$ cat src/rtl/sat_counter.sv
// Saturating up-counter with synchronous clear; clear together with inc yields 1.
module sat_counter #(
  parameter int unsigned CNT_W = 16
) (
  input  logic             clk,
  input  logic             rst_n,
  input  logic             inc,
  input  logic             clear,
  output logic [CNT_W-1:0] count
);

  always_ff @(posedge clk or negedge rst_n) begin
    if (!rst_n) begin
      count <= '0;
    end else if (clear) begin
      count <= inc ? CNT_W'(1) : '0;
    end else if (inc && (count != '1)) begin
      count <= count + CNT_W'(1);
    end
  end

endmodule

$ cat config.mk
export PLATFORM = ihp-sg13g2
export DESIGN_NAME = sat_counter
export DESIGN_NICKNAME = d
export VERILOG_FILES = /design/src/rtl/sat_counter.sv
export SDC_FILE = /design/constraint.sdc
export NUM_CORES = 1
export LEC_CHECK = 0
export ABC_AREA = 1
export ABC_CLOCK_PERIOD_IN_PS = 3500
export BUFFER_PORTS_ARGS = -buffer_cell sg13g2_buf_2
export CAP_MARGIN = 40
export CORE_AREA = 20 20 83 86
export CTS_CLUSTER_DIAMETER = 30
export DETAILED_ROUTE_END_ITERATION = 12
export DIE_AREA = 0 0 103 106
export PLACE_DENSITY = 0.66
export REMOVE_ABC_BUFFERS = 1
export SLEW_MARGIN = 10
export SYNTH_ARGS = -nofsm -noshare
export SYNTH_HDL_FRONTEND = slang
export SYNTH_SLANG_ARGS = --single-unit
export TNS_END_PERCENT = 10
$ cat constraint.sdc
create_clock -name clk -period 3.5 [get_ports clk]
set_clock_uncertainty 0.15 [all_clocks]
set_input_delay 0.35 -clock clk [delete_from_list [all_inputs] [get_ports clk]]
set_output_delay 0.35 -clock clk [all_outputs]
set_load 0.1 [all_outputs]
== Word-level counts from Yosys, hierarchy flattened ==
Cells that the tools add are included.
Word-level totals
  output and inout port bits: 16
  input port bits: 4
  logic and storage cells: 8
  flip-flop bits (word level): 16
Cells by class
  multiplexer cells: 3
  equal/unequal tests: 1
  $add $sub $neg: 1
  reduce and logical (&&, ||, !) cells: 2
Operator list (number)
  2-to-1 mux 16 bit: 2
  adder 16 x 1 -> 16 bit, second input constant: 1
  inequality test 16 bit, second input constant: 1
  nonzero test 2 bit: 1
  logical AND 1 bit: 1
  2-to-1 mux 1 bit: 1

== Longest topological paths before layout ==
Gate-level depths: netlist of run 1.
  depth after elaboration: 4
  mapped depth: 12
  mapped depth without buffers: 12

== Worst setup path after synthesis of run 1 ==
Ideal clock, no wire load.
  path type: flip-flop to flip-flop
  from: reg count[0]
  to: reg count[0]
  stages on the path, launching flop included: 13
  buffers on the path: 1
  clock period less this slack: 2.111 ns
  data arrival time: 1.840 ns
  setup slack: 1.389 ns
  required time: 3.229 ns
  path through: dfrbpq_1 nand2_2 nor3_2 nand4_1 nor3_2 nand4_1 nor3_2 nand3_1 nand2_2 nand2_2 buf_4 nand2_1 nand2_1
Between the ends
  word-level cells in the longest chain between the ends: 3
RTL lines
  from (decl): RTL line 9  | output logic [CNT_W-1:0] count
  from (signal assigned): RTL line 16  | count <= inc ? CNT_W'(1) : '0;
  from (signal assigned): RTL line 18  | count <= count + CNT_W'(1);
  adder 16 x 1 -> 16 bit / inequality test 16 bit (equally long branches): RTL line 18, 17
  2-to-1 mux 16 bit / logical AND 1 bit (equally long branches): RTL line 17  | end else if (inc && (count != '1)) begin
  2-to-1 mux 16 bit / nonzero test 2 bit (equally long branches)
Several ways; a longest one is shown, not always the timed one. The select of a mux whose other input is x is not followed.
A chain may end at the register's enable or synchronous reset.

== Worst setup path in the final report of run 1 ==
  from: reg count[0]
  to: reg count[7]
The elaborated chain is that of the path after synthesis.

==> metrics.txt, run 1 <==
status=completed; initial antenna violation count=0; GPL Wtd Cong=0.498; Synth Area per Inst=between 10 and 15 sq um; largest net degree at the start of global routing=9; endpoints failing hold=0; period utilization=between 50% and 60%; later-pin clock latency in the skew report=0.19 ns; GRT Metal3 Usage=~6.8%; Setup Fix Bufs, Post-CTS=0; VDD IR max=1.20 mV; critical path required time=between 3 and 4 ns; element type at the critical path end=flop; I/O Buffers=19; unrepaired setup endpoints after global routing=false; global routing usage on Metal2=about an eighth; slew margin rel.=90.6%; Initial Utilization=a little under half; drt drc=0; Synth Instances=130; worst-case clock buffer depth=2; tapcells inserted=0; number of flip-flops in the largest register=16; Inserted Clock Buffers=5; Placed Cells=153; Routed Antenna Nets=0; most common cell after layout, fill and taps aside=nand2_1; GRT Metal4 Usage=0%; area growth from synthesis to layout=14.0%; die area=around 11000 sq um; drt wl/cell=between 20 and 25 um; final cell count without fillers=158; Max Slew Vio Count=0; worst-margin pin slew=0.236 ns; min Tclk post-route=2.08 ns; post-detail-place hpwl=between 2000 and 3000 um; # IOs=20; Finish-stage setup viols=0; CTS Root Cell=buf_2; Core Rows=16; Metal4 WL=85 um; depth of the CTS H-tree=2; vias in the first global route=approximately 900; critical path type=flop to flop; cts repair resizes=0; largest registers=count: 16 flops; CP max FO=8; CTS tree=done; Pwr Total=about 360 uW; die height=roughly 110 um; FMAX=0.481 GHz; drt pass-1 iters=4; Min Hold Slack=around 0.16 ns; largest reg by FF count=count; critical path arrival=2.00 ns; most frequent cells in the layout=nand2_1 (35), buf_2 (24), nor2_1 (18), nand3_1 (16), dfrbpq_1 (16); GR peak layer=Metal2; Fin Setup TNS=0 ns; Leak Pwr=approximately 0.12 uW; die width=just over 100 um; Overflow after GRT=0; Seq/Total Area, Yosys=a little under half; Overall Global Routing Usage=4.62%; Max Cap Viol=0; number of diodes=0; worst min path class=flop to flop; first-pass GRT wire length=about 5400 um; Core Box Area=~3800 sq um; nets@finish=164; CTS Sinks=16; wl on Metal2=1720 um; WL Metal3=roughly 1400 um; Reg clk slew, reported paths=~0.05 ns; CP Launch Type=flop; share of cells above drive strength 1=around a fifth; max-fanout violation count=0; mean number of vias per cell=5.68; mapped cell area=between 1500 and 2000 sq um; Post-Route WL=roughly 3200 um; CTS Hold Bufs=0; slowest CP cell=dfrbpq_1; pwr dens=186 nW/um^2; flops & latches, synth=16; Ys Warns=1; max incr delay on CP=0.24 ns; 1st-iter DRT viols=41; routed via count=~900; Netlist cell types=15; crit path cell chain=nand2_2 -> nor3_2 -> nand4_1 -> nor3_2 -> nand4_1 -> nor3_2 -> nand3_1 -> nand2_2 -> nand2_2 -> buf_1 -> nand2_1 -> nand2_1
[worst max-delay path: cells and delay by family, from the launching register on]
family / cells / cell delay [ns]
buffers and inverters: 1 / 0.16
AND/OR/NAND/NOR: 11 / 1.39
flip-flops: 1 / 0.24
[per-layer routing]
metal | vias to the layer above | share of wire, %
Metal5 | - | 0
Metal1 | 485 | -
Metal2 | 394 | 53
Metal3 | 18 | 44
Metal4 | 0 | 2.6
[metrics by stage]
| step | utilization, % | setup WS (ns) | area (sq um) |
|---|---|---|---|
| floorplan | - | 1.33 | 1650 |
| global placement | 50.1 | 1.58 | 1890 |
| detailed placement | 50.1 | 1.45 | 1890 |
| CTS | 51.3 | 1.44 | 1940 |
| global route | 51.3 | 1.16 | 1940 |
| finish | 51.3 | 1.42 | 1940 |
[worst paths after layout]
check / from / endpoint / slack (ns) / cells past startpoint
max: count[0]$_DFFE_PN0P_ / count[7]$_DFFE_PN0P_ / 1.42 / 12
min: count[15]$_DFFE_PN0P_ / count[15]$_DFFE_PN0P_ / 0.16 / 2
max reg2reg: count[0]$_DFFE_PN0P_ / count[7]$_DFFE_PN0P_ / 1.42 / 12
min reg2reg: count[15]$_DFFE_PN0P_ / count[15]$_DFFE_PN0P_ / 0.16 / 2
max in group asynchronous: rst_n / count[8]$_DFFE_PN0P_ / 2.72 / 2
min in group asynchronous: rst_n / count[11]$_DFFE_PN0P_ / 0.18 / 1
[cells by family after synthesis]
group | after synthesis | share of synthesized area (%)
simple gates | 92 | 45.4
buf+inv | 20 | 7.47
flops | 16 | 46.1
compound gates | 2 | 1.07
[layout make-up]
class                      count  area, sq um
clock buffer                   5         45.4
inverter                      15         81.6
fill                         233         1840
multi-input combinational     94          789
timing repair buffer          28          238
sequential                    16          784
[cell usage after synthesis (all sizes together)]
| master | instances | area (sq um) |
|---|---|---|
| o21ai | 1 | 9.07 |
| inv | 15 | 81.6 |
| nor2 | 18 | 131 |
| a21oi | 1 | 9.07 |
| dfrbpq | 16 | 784 |
| nand2 | 38 | 287 |
| nand4 | 2 | 21.8 |
| nor4 | 1 | 10.9 |
| nand3 | 16 | 145 |
| buf | 5 | 45.4 |
| nor3 | 17 | 176 |
[power by group]
part / internal, uW / switching, uW
Sequential: 251 / 3.18
Clock: 28.2 / 40.4
Combinational: 8.01 / 29.2
Note: power is estimated with default switching activity, not from simulation.
==> run 2: changes to the inputs <==
- ABC_CLOCK_PERIOD_IN_PS: 3500 -> 1950
- clock period: 3.5 -> 1.95 ns (I/O delays scaled with it)
==> metrics.txt, run 2 (synthesized netlist as in run 1, its figures left out) <==
status=completed; critical path required time=1.86 ns (-1.56 ns); element type at the critical path end=flop; worst-margin pin slew=0.263 ns (+0.0270 ns); mean number of vias per cell=5.59 (-1.6%); Finish-stage setup viols=0 (unchanged); slowest CP cell=dfrbpq_2; number of diodes=0 (unchanged); Reg clk slew, reported paths=0.06 ns (about the same); first-pass GRT wire length=5420 um (+0.13%); Leak Pwr=0.112 uW (-6.3%); 1st-iter DRT viols=75 (+83%); drt pass-1 iters=4 (unchanged); worst-case clock buffer depth=2 (unchanged); Overflow after GRT=0 (unchanged); critical path arrival=1.79 ns (-0.21 ns); post-detail-place hpwl=2570 um (-1.2%); max-fanout violation count=0 (unchanged); period utilization=96.3% (+37 points); CTS Root Cell=buf_2; min Tclk post-route=1.88 ns (-0.200 ns); # fillers=225 (-3.4%); slew margin rel.=89.5% (-1.1 points); largest net degree at the start of global routing=9 (unchanged); vias in the first global route=890 (-2.2%); Placed Cells=155 (+1.3%); Fin Setup TNS=0 ns (unchanged); CP max FO=6 (-2); area growth from synthesis to layout=22.7%; endpoints failing hold=0 (unchanged); die area=10900 sq um (unchanged); Initial Utilization=45.0% (unchanged); drt wl/cell=20.5 um (+0.27%); later-pin clock latency in the skew report=0.19 ns (about the same); crit path cell chain=nand2_2 -> nor3_2 -> nand4_1 -> nor3_2 -> nand4_1 -> nor3_2 -> nand3_1 -> nand2_2 -> nand2_2 -> buf_8 -> nand2_1 -> nand2_1; routed via count=978 (+9.0%); GPL Wtd Cong=0.505 (+1.3%); number of flip-flops in the largest register=16 (unchanged); CTS Sinks=16 (unchanged); GRT Metal3 Usage=6.88% (+0.066 points); Core Rows=16 (unchanged); Routed Antenna Nets=0 (unchanged); global routing usage on Metal2=12.1% (-0.46 points); GRT Metal4 Usage=0% (unchanged); largest registers=count: 16 flops; FMAX=0.532 GHz (+11%); depth of the CTS H-tree=2 (unchanged); CTS tree=done; max incr delay on CP=0.20 ns (-0.04 ns); final cell count without fillers=175 (+11%); tapcells inserted=0 (unchanged); die height=106 um (unchanged); Inserted Clock Buffers=5 (unchanged); most common cell after layout, fill and taps aside=nand2_1; initial antenna violation count=0 (unchanged); Max Slew Vio Count=0 (unchanged); share of cells above drive strength 1=20.6% (+1.6 points); most frequent cells in the layout=nand2_1 (35), buf_2 (26), buf_1 (23), nor2_1 (18), nand3_1 (16); Max Cap Viol=0 (unchanged); critical path type=flop to flop; Post-Route WL=3590 um (+11%); CP Launch Type=flop; VDD IR max=2.56 mV (+110%); # IOs=20 (unchanged); drt drc=0 (unchanged); CTS Hold Bufs=0 (unchanged); I/O Buffers=19 (unchanged); nets@finish=181 (+10%); Overall Global Routing Usage=4.55% (-0.077 points); worst min path class=primary input to flop; die width=103 um (unchanged); pwr dens=315 nW/um^2 (+69%); Core Box Area=3770 sq um (unchanged); GR peak layer=Metal2; largest reg by FF count=count
run 2: cell types whose count changed in the layout (fill, tap and decap cells not counted), sizes merged:
| cell | previous run | this run |
|---|---|---|
| buf | 33 | 50 |
run 2: area by class of cell:
type / instances / area, sq um / share of cell area (%)
multi-input cells: 94 / 789 / 37.8
repair buffers: 45 / 381 / 18.3
clock buffers: 5 / 45.4 / 2.17
inverters: 15 / 81.6 / 3.91
flip-flops and latches: 16 / 789 / 37.8
run 2: metal layers:
layer   wire [um]  part of all wire [%]
Metal2       1940                    54
Metal3       1490                    41
Metal4        157                   4.4
Metal5          0                     0
run 2: path summary, 6_finish.rpt:
kind	slack, ns	from	cells after the start	end
hold reg to reg	0.17	count[15]$_DFFE_PN0P_	2	count[15]$_DFFE_PN0P_
max in group asynchronous	1.31	rst_n	2	count[0]$_DFFE_PN0P_
setup / recovery	0.07	count[1]$_DFFE_PN0P_	12	count[7]$_DFFE_PN0P_
hold / removal	0.09	inc	3	count[15]$_DFFE_PN0P_
min in group asynchronous	0.27	rst_n	2	count[10]$_DFFE_PN0P_
setup reg to reg	0.07	count[1]$_DFFE_PN0P_	12	count[7]$_DFFE_PN0P_
run 2: metrics by stage:
stage | setup WS, ns | instance area [sq um] | hold slack [ns] | util, % | total power, uW
3_5_place_dp | 0.0643 | 1910 | 0.157 | 50.7 | 533
5_1_grt | -0.0662 | 2090 | 0.0721 | 55.3 | 681
2_1_floorplan | -0.225 | 1650 | 0.101 | - | 507
3_3_place_gp | 0.158 | 1910 | 0.153 | 50.7 | 532
6_report | 0.0717 | 2090 | 0.0904 | 55.3 | 657
4_1_cts | 0.0388 | 1960 | 0.0796 | 51.9 | 654
run 2: worst max-delay path, delay by kind of cell, from the launching register on:
kind | cells | cell delay [ns]
buffers and inverters | 1 | 0.12
AND/OR/NAND/NOR | 11 | 1.29
flip-flops | 1 | 0.20
run 2: power breakdown:
part / internal (uW) / switching, uW
Sequential: 453 / 4.10
Clock: 50.7 / 71.4
Combinational: 20.2 / 57.2
Total: 524 / 133
run 2: repair_timing:
item                       4_1_cts  5_1_grt
gates resized for setup          0        6
setup endpoints to repair        0       15
setup buffers                    0       15
==> run 3: changes to the inputs <==
- BUFFER_PORTS_ARGS: -buffer_cell sg13g2_buf_2 -> -buffer_cell sg13g2_buf_4
- MAX_ROUTING_LAYER: unset -> Metal4
==> metrics.txt, run 3 (synthesized netlist as in run 1, its figures left out) <==
pre-CTS setup slack=0.130 ns (+0.0656 ns); 1st-iter DRT viols=36 (-52%); CTS tree=done; largest reg by FF count=count; critical path arrival=1.71 ns (-0.08 ns); Reg clk slew, reported paths=0.05 ns (about the same); status=completed; Core Box Area=3770 sq um (unchanged); number of flip-flops in the largest register=16 (unchanged); vias in the first global route=926 (+4.0%); mean number of vias per cell=5.54 (-0.89%); critical path type=flop to flop; WL Metal3=1460 um (-1.5%); Max Cap Viol=0 (unchanged); setup slack after layout=0.167 ns (+0.0950 ns); I/O Buffers=19 (unchanged); largest net degree at the start of global routing=9 (unchanged); Initial Utilization=45.0% (unchanged); Fin Setup TNS=0 ns (unchanged); first-pass GRT wire length=5280 um (-2.5%); # IOs=20 (unchanged); Highest Signal Layer=Metal4; pwr dens=309 nW/um^2 (-1.9%); routed via count=925 (-5.4%); CP max FO=6 (unchanged); Metal4 WL=43 um (-73%); Post-Route WL=3180 um (-11%); VDD IR max=2.53 mV (-0.94%); die height=106 um (unchanged); critical path required time=1.88 ns (+0.02 ns); slew margin rel.=90.9% (+1.4 points); max-fanout violation count=0 (unchanged); worst min path class=primary input to flop; Hold Path Depth=3 (unchanged); period utilization=91.5% (-4.9 points); later-pin clock latency in the skew report=0.20 ns (about the same); element type at the critical path end=flop; dpl cell area=2020 sq um (+5.8%); post-detail-place hpwl=2470 um (-3.9%); GPL Wtd Cong=0.603 (+19%); drt wl/cell=19.0 um (-7.2%); die area=10900 sq um (unchanged); Inserted Clock Buffers=5 (unchanged); Overflow after GRT=0 (unchanged); wl on Metal2=1670 um (-14%); endpoints failing hold=0 (unchanged); depth of the CTS H-tree=2 (unchanged); CTS Root Cell=buf_2; worst-case clock buffer depth=2 (unchanged); die width=103 um (unchanged); FMAX=0.561 GHz (+5.3%); Leak Pwr=0.112 uW (+0.17%); CP Launch Type=flop; Core Rows=16 (unchanged); unrepaired setup endpoints after global routing=true; min Tclk post-route=1.78 ns (-0.0950 ns); area growth from synthesis to layout=25.1%; most common cell after layout, fill and taps aside=nand2_1; drt pass-1 iters=4 (unchanged); drt drc=0 (unchanged); number of diodes=0 (unchanged); share of cells above drive strength 1=19.8% (-0.81 points); initial antenna violation count=0 (unchanged); nets@finish=173 (-4.4%); largest registers=count: 16 flops; tapcells inserted=0 (unchanged); most frequent cells in the layout=nand2_1 (35), buf_4 (20), nor2_1 (18), nand3_1 (16), dfrbpq_1 (16); post-route cell area=2130 sq um (+1.9%); Overall Global Routing Usage=6.28% (+1.7 points); Routed Antenna Nets=0 (unchanged); Max Slew Vio Count=0 (unchanged); CTS Sinks=16 (unchanged); reg2reg path depth=12 (unchanged); worst-margin pin slew=0.228 ns (-0.0348 ns); Finish-stage setup viols=0 (unchanged)
run 3: changes by cell type in the layout (fill, tap and decap cells not counted):
| cell | before | now |
|---|---|---|
| buf_8 | 1 | 0 |
| dfrbpq_2 | 3 | 0 |
| buf_4 | 0 | 20 |
| dfrbpq_1 | 13 | 16 |
| buf_1 | 23 | 14 |
| dlygate4sd3_1 | 0 | 1 |
| buf_2 | 26 | 7 |
run 3: through the flow:
stage                     total power, uW  util (%)  cells  hold WS (ns)
final                                 657      56.3    167        0.0513
after global routing                  680      56.3    167        0.0531
after CTS                             657      54.9    161        0.0181
after detailed placement              538      53.7    156         0.147
after global placement                537      53.7    156         0.159
after floorplan                       507         -    125         0.101
run 3: final cells by class:
class	instances	area (sq um)
Clock buffer	5	45.4
Timing Repair Buffer	37	426
Fill cell	218	1650
Sequential cell	16	784
Multi-Input combinational cell	94	789
Inverter	15	81.6
run 3: worst max-delay path, cell delays in order, from the launching register on:
cell	delay, ns
dfrbpq_1	0.24
nand2_2	0.09
nor3_2	0.13
nand4_1	0.18
nor3_2	0.11
nand4_1	0.16
nor3_2	0.14
nand3_1	0.11
nand2_2	0.08
nand2_2	0.09
buf_4	0.11
nand2_1	0.04
nand2_1	0.05
run 3: routing by layer:
layer,track usage (%),vias to the layer above
Metal1,-,502
Metal2,11.1,415
Metal3,7.31,8
Metal4,0,0
Metal5,-,-
run 3: power by group:
| group | switching (uW) | total (uW) | internal, uW |
|---|---|---|---|
| registers | 5.76 | 457 | 451 |
| logic | 53.3 | 75.8 | 22.5 |
| clock network | 73.2 | 124 | 50.6 |
run 3: path summary, 6_finish.rpt:
check / from / to / slack, ns
setup / recovery: count[0]$_DFFE_PN0P_ / count[1]$_DFFE_PN0P_ / 0.17
hold / removal: inc / count[15]$_DFFE_PN0P_ / 0.05
setup reg to reg: count[0]$_DFFE_PN0P_ / count[1]$_DFFE_PN0P_ / 0.17
hold reg to reg: count[15]$_DFFE_PN0P_ / count[15]$_DFFE_PN0P_ / 0.16
max in group asynchronous: rst_n / count[3]$_DFFE_PN0P_ / 0.97
min in group asynchronous: rst_n / count[11]$_DFFE_PN0P_ / 0.39
run 3: what timing repair did:
item                                    in CTS  in global routing
hold endpoints to repair                     0                  1
endpoints found under the setup margin       0                 12
setup buffers                                0                  5
gates resized for setup                      0                  2
hold buffers                                 0                  1
